--- src/rtl/message_scroller.sv ---
// -----------------------------------------------------------------------------
// message_scroller
//    Drives an 8x8 LED matrix through two daisy-chained 74HC595 shift
//    registers.  Each row refresh shifts a 16-bit word {row one-hot, ~columns}
//    MSB first, latches it, then moves to the next row.  A dwell counter steps
//    through the stored message frames.  The source frames for a full 8-row
//    refresh are snapshotted at row 0, so the displayed image never tears.
//
//    Optional feature: define MESSAGE_SCROLLER_SCROLL_EN to scroll the message
//    one column per step instead of jumping a whole frame per step.
//
// Parameters
//    MSG_LEN    number of frames in the message (2..2**ADDR_W)
//    ADDR_W     frame address width
//    DWELL      sys_clk cycles per display step (>=16)
//    SRCLK_HALF sys_clk cycles per CLOCK half-period (>=1)
//
// Ports
//    sys_clk     single rising-edge clock
//    rst_n       asynchronous active-low reset
//    wr_en       frame write strobe
//    wr_addr     frame index to write (>= MSG_LEN ignored)
//    wr_data     frame bitmap, [63:56]=row 0, bit 7 of a byte = leftmost column
//    enable      low blanks the display and freezes the dwell counter
//    DATA        595 SER
//    CLOCK       595 SRCLK
//    LATCH       595 RCLK
//    OE          595 OE (active low)
//    CLEAR       595 SRCLR (active low)
//    char_index  frame currently selected for display
//    frame_done  one-cycle pulse per completed 8-row refresh
// -----------------------------------------------------------------------------
module message_scroller #(
   parameter int MSG_LEN    = 6,
   parameter int ADDR_W     = 3,
   parameter int DWELL      = 25_000_000,
   parameter int SRCLK_HALF = 2
) (
   input  logic              sys_clk,
   input  logic              rst_n,
   input  logic              wr_en,
   input  logic [ADDR_W-1:0] wr_addr,
   input  logic [63:0]       wr_data,
   input  logic              enable,
   output logic              DATA,
   output logic              CLOCK,
   output logic              LATCH,
   output logic              OE,
   output logic              CLEAR,
   output logic [ADDR_W-1:0] char_index,
   output logic              frame_done
);

   localparam logic [1:0] ST_INIT  = 2'd0;
   localparam logic [1:0] ST_SHIFT = 2'd1;
   localparam logic [1:0] ST_LATCH = 2'd2;
   localparam logic [1:0] ST_NEXT  = 2'd3;

   localparam int TW = $clog2(2 * SRCLK_HALF) + 1;
   localparam int DW = $clog2(DWELL);
   localparam logic [TW-1:0]     HALF_LAST  = TW'(SRCLK_HALF - 1);
   localparam logic [TW-1:0]     INIT_LAST  = TW'(2 * SRCLK_HALF - 1);
   localparam logic [DW-1:0]     DWELL_LAST = DW'(DWELL - 1);
   localparam logic [ADDR_W-1:0] IDX_LAST   = ADDR_W'(MSG_LEN - 1);
   localparam logic [ADDR_W:0]   MSG_LEN_W  = (ADDR_W + 1)'(MSG_LEN);

   logic [63:0]       frame_r [MSG_LEN];
   logic [63:0]       snap_cur_r;
   logic [63:0]       snap_nxt_r;
   logic [2:0]        snap_off_r;
   logic [1:0]        state_r;
   logic [TW-1:0]     tmr_r;
   logic [3:0]        bit_r;
   logic [2:0]        row_r;
   logic [DW-1:0]     dwell_r;
   logic [ADDR_W-1:0] char_index_r;
   logic              data_r;
   logic              clock_r;
   logic              latch_r;
   logic              oe_r;
   logic              clear_r;
   logic              frame_done_r;

   logic              wr_ok_s;
   logic [ADDR_W-1:0] nxt_idx_s;
   logic [63:0]       cur_src_s;
   logic [63:0]       nxt_src_s;
   logic [5:0]        row_base_s;
   logic [15:0]       pair_s;
   logic [7:0]        disp_s;
   logic [15:0]       word_s;
   logic [3:0]        bit_dec_s;
   logic              step_s;
   logic              adv_char_s;
   logic [2:0]        off_s;

   assign DATA       = data_r;
   assign CLOCK      = clock_r;
   assign LATCH      = latch_r;
   assign OE         = oe_r;
   assign CLEAR      = clear_r;
   assign char_index = char_index_r;
   assign frame_done = frame_done_r;

`ifdef MESSAGE_SCROLLER_SCROLL_EN
   logic [2:0] off_r;
   assign off_s = off_r;

   // Column offset: one column per step, wrapping 7 -> 0
   always_ff @(posedge sys_clk or negedge rst_n) begin
      if (!rst_n) begin
         off_r <= 3'd0;
      end else if (step_s) begin
         off_r <= off_r + 3'd1;
      end else begin
         off_r <= off_r;
      end
   end
`else
   assign off_s = 3'd0;
`endif

   // Write qualification, snapshot sources with same-cycle write forwarding, and row word
   always_comb begin
      wr_ok_s = wr_en && ({1'b0, wr_addr} < MSG_LEN_W);
      if (char_index_r == IDX_LAST) begin
         nxt_idx_s = '0;
      end else begin
         nxt_idx_s = char_index_r + ADDR_W'(1);
      end
      if (wr_ok_s && (wr_addr == char_index_r)) begin
         cur_src_s = wr_data;
      end else begin
         cur_src_s = frame_r[char_index_r];
      end
      if (wr_ok_s && (wr_addr == nxt_idx_s)) begin
         nxt_src_s = wr_data;
      end else begin
         nxt_src_s = frame_r[nxt_idx_s];
      end
      // Row r lives at bits [8*(7-r)+7 : 8*(7-r)]; 7-r is ~r for a 3-bit row
      row_base_s = {~row_r, 3'b000};
      // Upper byte of {cur,nxt}<<off equals (cur<<off)|(nxt>>(8-off))
      pair_s     = {snap_cur_r[row_base_s +: 8], snap_nxt_r[row_base_s +: 8]} << snap_off_r;
      disp_s     = pair_s[15:8];
      word_s     = {8'h80 >> row_r, ~disp_s};
      bit_dec_s  = bit_r - 4'd1;
      step_s     = enable && (dwell_r == DWELL_LAST);
`ifdef MESSAGE_SCROLLER_SCROLL_EN
      adv_char_s = step_s && (off_r == 3'd7);
`else
      adv_char_s = step_s;
`endif
   end

   // Frame storage
   always_ff @(posedge sys_clk or negedge rst_n) begin
      if (!rst_n) begin
         for (int i = 0; i < MSG_LEN; i++) begin
            frame_r[i] <= 64'd0;
         end
      end else if (wr_ok_s) begin
         frame_r[wr_addr] <= wr_data;
      end else begin
         frame_r <= frame_r;
      end
   end

   // Dwell counter and displayed frame index
   always_ff @(posedge sys_clk or negedge rst_n) begin
      if (!rst_n) begin
         dwell_r      <= '0;
         char_index_r <= '0;
      end else begin
         if (enable) begin
            dwell_r <= step_s ? '0 : dwell_r + DW'(1);
         end else begin
            dwell_r <= dwell_r;
         end
         if (adv_char_s) begin
            char_index_r <= nxt_idx_s;
         end else begin
            char_index_r <= char_index_r;
         end
      end
   end

   // Output enable follows enable with one cycle of latency
   always_ff @(posedge sys_clk or negedge rst_n) begin
      if (!rst_n) begin
         oe_r <= 1'b1;
      end else begin
         oe_r <= ~enable;
      end
   end

   // Refresh FSM: clear, shift 16 bits per row, latch, advance row
   always_ff @(posedge sys_clk or negedge rst_n) begin
      if (!rst_n) begin
         state_r      <= ST_INIT;
         tmr_r        <= '0;
         bit_r        <= 4'd15;
         row_r        <= 3'd0;
         data_r       <= 1'b0;
         clock_r      <= 1'b0;
         latch_r      <= 1'b0;
         clear_r      <= 1'b0;
         frame_done_r <= 1'b0;
         snap_cur_r   <= 64'd0;
         snap_nxt_r   <= 64'd0;
         snap_off_r   <= 3'd0;
      end else begin
         frame_done_r <= 1'b0;
         case (state_r)
            ST_INIT: begin
               if (tmr_r == INIT_LAST) begin
                  state_r    <= ST_SHIFT;
                  tmr_r      <= '0;
                  clear_r    <= 1'b1;
                  row_r      <= 3'd0;
                  bit_r      <= 4'd15;
                  data_r     <= 1'b1;   // bit 15 of row 0 is its one-hot bit
                  snap_cur_r <= cur_src_s;
                  snap_nxt_r <= nxt_src_s;
                  snap_off_r <= off_s;
               end else begin
                  clear_r <= 1'b0;
                  tmr_r   <= tmr_r + TW'(1);
               end
            end
            ST_SHIFT: begin
               if (tmr_r == HALF_LAST) begin
                  tmr_r <= '0;
                  if (!clock_r) begin
                     clock_r <= 1'b1;
                  end else begin
                     // Falling edge: the only place DATA advances within a row
                     clock_r <= 1'b0;
                     if (bit_r == 4'd0) begin
                        state_r <= ST_LATCH;
                        latch_r <= 1'b1;
                     end else begin
                        bit_r  <= bit_dec_s;
                        data_r <= word_s[bit_dec_s];
                     end
                  end
               end else begin
                  tmr_r <= tmr_r + TW'(1);
               end
            end
            ST_LATCH: begin
               if (tmr_r == HALF_LAST) begin
                  tmr_r   <= '0;
                  latch_r <= 1'b0;
                  state_r <= ST_NEXT;
                  if (row_r == 3'd7) begin
                     frame_done_r <= 1'b1;
                  end else begin
                     frame_done_r <= 1'b0;
                  end
               end else begin
                  tmr_r <= tmr_r + TW'(1);
               end
            end
            ST_NEXT: begin
               state_r <= ST_SHIFT;
               tmr_r   <= '0;
               bit_r   <= 4'd15;
               row_r   <= row_r + 3'd1;
               data_r  <= (row_r == 3'd7);
               if (row_r == 3'd7) begin
                  snap_cur_r <= cur_src_s;
                  snap_nxt_r <= nxt_src_s;
                  snap_off_r <= off_s;
               end else begin
                  snap_off_r <= snap_off_r;
               end
            end
            default: begin
               state_r <= ST_INIT;
               tmr_r   <= '0;
            end
         endcase
      end
   end

endmodule

--- config.mk ---
export PLATFORM = asap7
export DESIGN_NAME = message_scroller
export DESIGN_NICKNAME = d
export VERILOG_FILES = /design/src/rtl/message_scroller.sv
export SDC_FILE = /design/constraint.sdc
export NUM_CORES = 1
export LEC_CHECK = 0
export BUFFER_PORTS_ARGS = -buffer_cell BUFx2_ASAP7_75t_R
export CORE_MARGIN = 0.5
export CORE_UTILIZATION = 50
export CORNER = BC
export DETAILED_ROUTE_END_ITERATION = 10
export GPL_TIMING_DRIVEN = 1
export PLACE_DENSITY = 0.68
export SLEW_MARGIN = 5
export SYNTH_ARGS = -nofsm -noshare
export SYNTH_HDL_FRONTEND = slang
export SYNTH_SLANG_ARGS = --single-unit
--- constraint.sdc ---
# times in ps, capacitances in fF
create_clock -name sys_clk -period 560 [get_ports sys_clk]
set_input_delay 0 -clock sys_clk [delete_from_list [all_inputs] [get_ports sys_clk]]
set_output_delay 0 -clock sys_clk [all_outputs]
set_load 1 [all_outputs]
==> out/qor.yml, run 1 <==
flow_run:
  drv.max_cap_violation_count: 0
synthesis:
  yosysSeqAreaShare_pct: 50.4
  synth.top_cell.area_share_pct: 50.4
  mappedNetlistArea_um2: 372
  synth.ff_latch_count: 494
  synth.top_cells.by_area: "DFFASRHQNx1, AO21x1, NOR2x1, OAI21x1, BUFx2"
  synth_area_leader_cell: "DFFASRHQNx1"
  netlist_instances: 2520
  synthDistinctLibCells: 33
  syn_area_per_cell_um2: 0.147
  synth_async_sr_flop_share_pct: 100
  synthFlopType: "DFFASRHQNx1"
  synthesis.yosys.warnings: 1
timing:
  fin_worst_hold_slack_ps: 0.564
  timing.final.crit_share_pct: 80.6
  timing.max_slew.rel_slack_pct: 9.41
  report.final.hold_viol_count: 0
  rsz0062_at_grt: "no"
  final.setup.tns_ps: 0
  fin_worst_skew_ps: 9.28
  worst-slew-pin-transition_ps: 290
  fmax_mhz: 2210
  setup_violations: 0
  finalCriticalPeriod_ps: 452
  slew_violations: 0
drt:
  drt_first_pass_iters: 4
  via_per_inst: 7.40
  drt_first_iter_violations: 727
  drc: 0
  routed_wl_um: 8430
  wire_per_inst_um: 2.29
  detailed_route_via_count: 27300
  drtAntennaViolNets: 0
critical_path:
  rrSetupSlack_ps: 108
  worstPathMaxFanout: 125
  data_arrival_time_at_the_worst_slack_endpoint_ps: 511
  worstPathRequired_ps: 619
  crit_path_end_kind: "flop"
  setup_cp_type: "flop to flop"
  logic_depth_of_the_worst_register_to_register_path: 8
  timing.rr.end: "snap_cur_r[10]"
  critical_path.cell_chain: "BUFx6f > BUFx3 > OR2x2 > OAI21x1 > AO21x1 > AO221x1 > OA21x2 > AO21x1"
  timing.critical_path.from_type: "flop"
  slowest_library_cell_on_the_worst_path: "BUFx3"
  slowest_delay_ps: 78
  library_cell_appearing_most_often_on_the_critical_path: "AO21x1"
  worst_r2r_startpoint: "char_index[1]"
global_route:
  grtUsageTotal_pct: 12.7
  grt_max_degree: 130
  gr_util_m2_pct: 32.7
  use_m3_pct: 26.7
  grt.m4_usage_pct: 1.75
  grt_pass1_wl_um: 13300
  via_count_of_the_first_global_routing_pass: 25200
  grt_remaining_overflow: 0
  busiest_metal_layer_after_global_routing: "M2"
die:
  rows: 100
  core_um2: 735
  dieWidth_um: 28.3
  die_area_um2: 799
  starting_utilization_of_the_core_area_pct: 50.6
  die_height_um: 28.3
  design.portCount: 80
clock_tree:
  h-tree-depth: 1
  clock_tree.root_cell: "BUFx8"
  cts_sinks: 494
  worst_setup_hold_path_clk_slew_ps: 16
  cts_tree: "built"
  post-cts-setup-buffer-count: 0
  cts_max_path_buffers: 3
  clk_latency_ps: 78
  cts_inserted_buffers: 27
final_layout:
  num-nets-final: 3485
  area_growth_syn_to_layout_pct: 18.7
  final_layout_size_suffix_gt1_share_pct: 28.9
  postLayoutCellArea_um2: 441
  antenna_cells: 0
hold_path:
  min_path_type: "input pin to async pin"
pwr:
  switching_power_mw: 1.12
  vdd.ir_drop.worst_v: 0.00519
  part_of_the_power_in_registers_pct: 45.3
  p_leak_nw: 209
  powerDensity_nw_per_um2: 8300
  combinational_share_of_power_pct: 27.1
  internal_power_mw: 2.55
  clkPwrFrac_pct: 27.5
  power.switching_fraction_pct: 30.5
placement:
  io_buffer_count: 79
  dp_hpwl_um: 4600
  gp_congestion: 0.553
  placement.cell_area_um2: 396
outcome:
  outcome: "finished, final reports clean"
==> final cells by class <==
cell class	instances	area [um^2]
Fill cell	3864	294
Sequential cell	494	187
Multi-Input combinational cell	1730	166
Tie cell	494	21.6
Timing Repair Buffer	572	43.4
Clock buffer	37	10.2
Inverter	95	4.21
Clock inverter	11	0.962
Tap cell	251	7.32
==> worst max-delay path: cells and delay by family, from the launching register on <==
family	cells	cell delay, ps
buffers and inverters	2	111
and+or+nand+nor	1	45
DFF	1	51
AOI/OAI and AO/OA	5	77
==> metrics by stage <==
| step | setup slack, ps | std cells | total power, mW | util (%) |
|---|---|---|---|---|
| floorplan | 281 | 3013 | 2.43 | - |
| detailed placement | 170 | 3175 | 2.56 | 53.9 |
| CTS | 163 | 3683 | 3.66 | 60.0 |
| finish | 108 | 3684 | 3.66 | 60.0 |
| global route | 131 | 3684 | 3.77 | 60.0 |
| global placement | 169 | 3175 | 2.55 | 53.9 |
==> how the worst max path moves through the flow <==
stage	start	end	slack, ps	depth (start not counted)
2_1_floorplan	dwell_r[0]	dwell_r[22]	281	9
3_3_place_gp	char_index[0]	snap_cur_r[5]	169	7
3_5_place_dp	char_index[0]	snap_cur_r[5]	170	7
4_1_cts	char_index[0]	snap_cur_r[5]	163	7
5_1_grt	char_index[1]	snap_cur_r[10]	131	8
6_report	char_index[1]	snap_cur_r[10]	108	8
==> what timing repair did <==
item	CTS	global route
hold buffers	460	1
setup endpoints to repair	0	0
endpoints found under the hold margin	656	1
==> power by group through the flow <==
stage	logic [mW]	registers, mW	clock network (mW)
floorplan	0.772	1.66	0
global placement	0.871	1.68	0
detailed placement	0.879	1.68	0
CTS	0.983	1.66	1.02
global route	1.04	1.67	1.05
finish	0.994	1.66	1.01
==> per-layer routing <==
layer	part of all wire (%)	wire length, um	up-vias
M2	37	3110	15500
M5	1.3	108	0
M1	-	-	9806
M4	11	946	106
M3	51	4270	1852
M7	0	0	-
M6	0	0	0
==> cells in the mapped netlist, drive strengths merged (2+ instances only) <==
| cell type | number |
|---|---|
| OR3 | 16 |
| AO32 | 2 |
| AO222 | 2 |
| AOI21 | 5 |
| AO21 | 551 |
| NOR2 | 458 |
| OAI21 | 142 |
| AO221 | 66 |
| OR2 | 138 |
| XNOR2 | 8 |
| OR4 | 16 |
| AND2 | 50 |
| OR5 | 2 |
| AO22 | 3 |
| OA21 | 76 |
| NAND3 | 2 |
| NAND2 | 75 |
| AND3 | 22 |
| OA211 | 71 |
| AOI22 | 2 |
| AND4 | 7 |
| DFFASRHQN | 494 |
| BUF | 200 |
| XOR2 | 14 |
| INV | 95 |
==> placed cells by master, fill, tap and decap left out, drive strengths merged, types with 7 or more instances in the layout <==
master / n
AND4: 7
TIEHI: 494
OR2: 138
INV: 106
DFFASRHQN: 494
AND3: 22
OR4: 16
XOR2: 14
OAI21: 142
NOR2: 458
NAND2: 75
OA211: 71
AO221: 66
OR3: 16
XNOR2: 8
BUF: 609
OA21: 76
AO21: 551
AND2: 50
==> flip-flops by register name, indices dropped and copies added (netlist names) <==
name and cells:
CLEAR 1, CLOCK 1, DATA 1, LATCH 1, OE 1, bit_r 4
char_index 3, dwell_r 25, frame_done 1, frame_r 384, row_r 3, snap_cur_r 64
state_r 2, tmr_r 3
==> cell families after synthesis <==
logic type	synth area share, %
XOR/XNOR	0.953
AO/OA/AOI/OAI	24.9
AND/OR/NAND/NOR	18.7
flip-flops	50.4
buffers and inverters	5.05
other	0.0118
No activity file was read; power rests on OpenSTA's default activity.
==> run 2: changes to the inputs <==
Settings changed: ABC_AREA set to 1, PLACE_DENSITY 0.68 to 0.71.
Clock period 560 ps to 410 ps, I/O delays scaled along.
==> out/qor.yml, run 2 <==
pwr:
  p_leak_nw: 231
  total_power_mw: 4.47
  vdd.ir_drop.worst_v: 0.00602
  powerDensity_nw_per_um2: 10200
die:
  die_area_um2: 799
  die_height_um: 28.3
  rows: 100
  dieWidth_um: 28.3
  design.portCount: 80
  starting_utilization_of_the_core_area_pct: 50.6
  core_um2: 735
clock_tree:
  worst_setup_hold_path_clk_slew_ps: 21
  cts_tree: "built"
  post-cts-setup-buffer-count: 0
  h-tree-depth: 1
  cts_max_path_buffers: 3
  cts_inserted_buffers: 27
  cts_sinks: 494
  clock_tree.root_cell: "BUFx8"
  clk_latency_ps: 77
timing:
  finalCriticalPeriod_ps: 321
  fin_worst_hold_slack_ps: 2.40
  worst-slew-pin-transition_ps: 280
  final_critical_path_setup_slack_ps: 89.2
  fin_worst_skew_ps: 8.50
  slew_violations: 0
  fmax_mhz: 3120
  timing.max_slew.rel_slack_pct: 12.4
  report.final.hold_viol_count: 0
  final.setup.tns_ps: 0
  setup_violations: 0
  timing.final.crit_share_pct: 78.2
  rsz0062_at_grt: "no"
final_layout:
  antenna_cells: 0
  area_growth_syn_to_layout_pct: 17.8
  register_ranked_first_by_flip_flop_count: "frame_r"
  largest_register_ffs: 384
  layout.cells.most_common_list: "BUFx2, DFFASRHQNx1, TIEHIx1, AO21x1, NAND2x1"
  final_common_cell: "BUFx2"
  final_layout_size_suffix_gt1_share_pct: 32.0
  num-nets-final: 3404
  reg_top3: "frame_r (384), snap_cur_r (64), dwell_r (25)"
  nFillCells: 3793
drt:
  drt_first_pass_iters: 4
  detailed_route_via_count: 27200
  drtAntennaViolNets: 0
  via_per_inst: 7.54
  routed_wl_um: 8350
  m2_length_um: 3010
  drt_first_iter_violations: 569
  drc: 0
  wire_per_inst_um: 2.32
  routed_wire_length_on_m3_um: 4310
  routed-wl-m4_um: 887
hold_path:
  min_path_type: "input pin to flop"
  min-delay-start: "wr_data[55]"
placement:
  io_buffer_count: 79
  gp_congestion: 0.547
  place_worst_setup_slack_ps: 114
  dp_hpwl_um: 4850
synthesis:
  synthFlopType: "DFFASRHQNx1"
  synth.ff_latch_count: 494
  mappedNetlistArea_um2: 372
  yosysSeqAreaShare_pct: 50.4
  synthesis.yosys.warnings: 1
  syn_area_per_cell_um2: 0.151
  synth.top_cell.area_share_pct: 50.4
  synth_area_leader_cell: "DFFASRHQNx1"
  yosys.cell_count.top_type: "DFFASRHQNx1"
  synth_async_sr_flop_share_pct: 100
  synth.top_cells.by_area: "DFFASRHQNx1, AO21x1, OA21x2, NAND2x1, BUFx2"
  synthDistinctLibCells: 39
  synthTopCellsByCount: "DFFASRHQNx1, AO21x1, NAND2x1, OA21x2, BUFx2"
  netlist_instances: 2462
flow_run:
  drv.max_cap_violation_count: 0
outcome:
  outcome: "finished, final reports clean"
critical_path:
  worstPathRequired_ps: 466
  timing.critical_path.from_type: "flop"
  worstPathMaxFanout: 51
  setup_cp_type: "flop to flop"
  data_arrival_time_at_the_worst_slack_endpoint_ps: 377
  crit_path_end_kind: "flop"
  worst_r2r_startpoint: "row_r[2]"
  worstSetupStartpoint: "row_r[2]"
global_route:
  via_count_of_the_first_global_routing_pass: 25000
  grt_pass1_wl_um: 13300
  grtUsageTotal_pct: 12.5
  grt_max_degree: 118
  grt_remaining_overflow: 0
## run 2: cell types whose count changed after synthesis, sizes merged, moves of 49 or more
cell	change
NOR2	-408
OAI22	+64
OR2	-137
OA21	+321
OA211	-71
AO221	-65
NAND2	+349
AND3	+70
AO21	-60
OAI21	-49
## run 2: kinds of logic after synthesis
logic type / Yosys count / synth area share (%)
flops: 494 / 50.4
xor+xnor: 20 / 0.867
compound gates: 1071 / 28.8
other cells: 1 / 0.0118
buf+inv: 259 / 5.20
simple gates: 617 / 14.7
## run 2: path summary, 6_finish.rpt
path                                   to  slack, ps  depth (start not counted)
max in group asynchronous              OE        259                          8
min reg2reg                snap_cur_r[45]         39                          1
min in group asynchronous    frame_r[170]         11                          7
min                          frame_r[183]          2                          7
max                        snap_cur_r[44]         89                          6
max reg2reg                snap_cur_r[44]         89                          6
## run 2: stage by stage
stage	utilization (%)	std cells	cell area, um^2
4_1_cts	59.6	3603	438
6_report	59.6	3604	438
2_1_floorplan	-	2955	393
3_5_place_dp	53.9	3136	396
3_3_place_gp	53.9	3136	396
5_1_grt	59.6	3604	438
## run 2: area by class of cell
cell class              instances  area, um^2  share of cell area [%]
clock inverters                13        1.08                   0.246
inverters                      61        2.90                   0.663
clock buffers                  36        9.89                    2.26
flip-flops and latches        494         187                    42.8
repair buffers                547        42.4                    9.69
tie cells                     494        21.6                    4.94
well taps                     251        7.32                    1.67
multi-input cells            1708         165                    37.8
## run 2: repair_timing
action,4_1_cts,5_1_grt
endpoints found under the hold margin,700,1
hold buffers,418,1
endpoints found under the setup margin,0,0
## run 2: worst max-delay path, stage by stage (launching register included)
cell and delay, ps:
DFFASRHQNx1 77, INVx2 44, AO21x1 23, OA21x2 26
BUFx24 24, OAI21x1 26, OAI22x1 14
## run 2: report_power, final
part	switching (mW)	total [mW]	internal, mW
clock network	0.660	1.36	0.700
logic	0.383	0.935	0.552
registers	0.221	2.17	1.95
total	1.26	4.47	3.20
## run 2: per-layer routing
layer | share of wire, % | vias to the layer above | global-route usage, %
M6 | 0 | 0 | 0
M2 | 36 | 15600 | 31.8
M4 | 11 | 119 | 1.50
M1 | - | 9660 | -
M3 | 52 | 1782 | 26.5
M7 | 0 | - | 0
M5 | 1.7 | 0 | 1.46
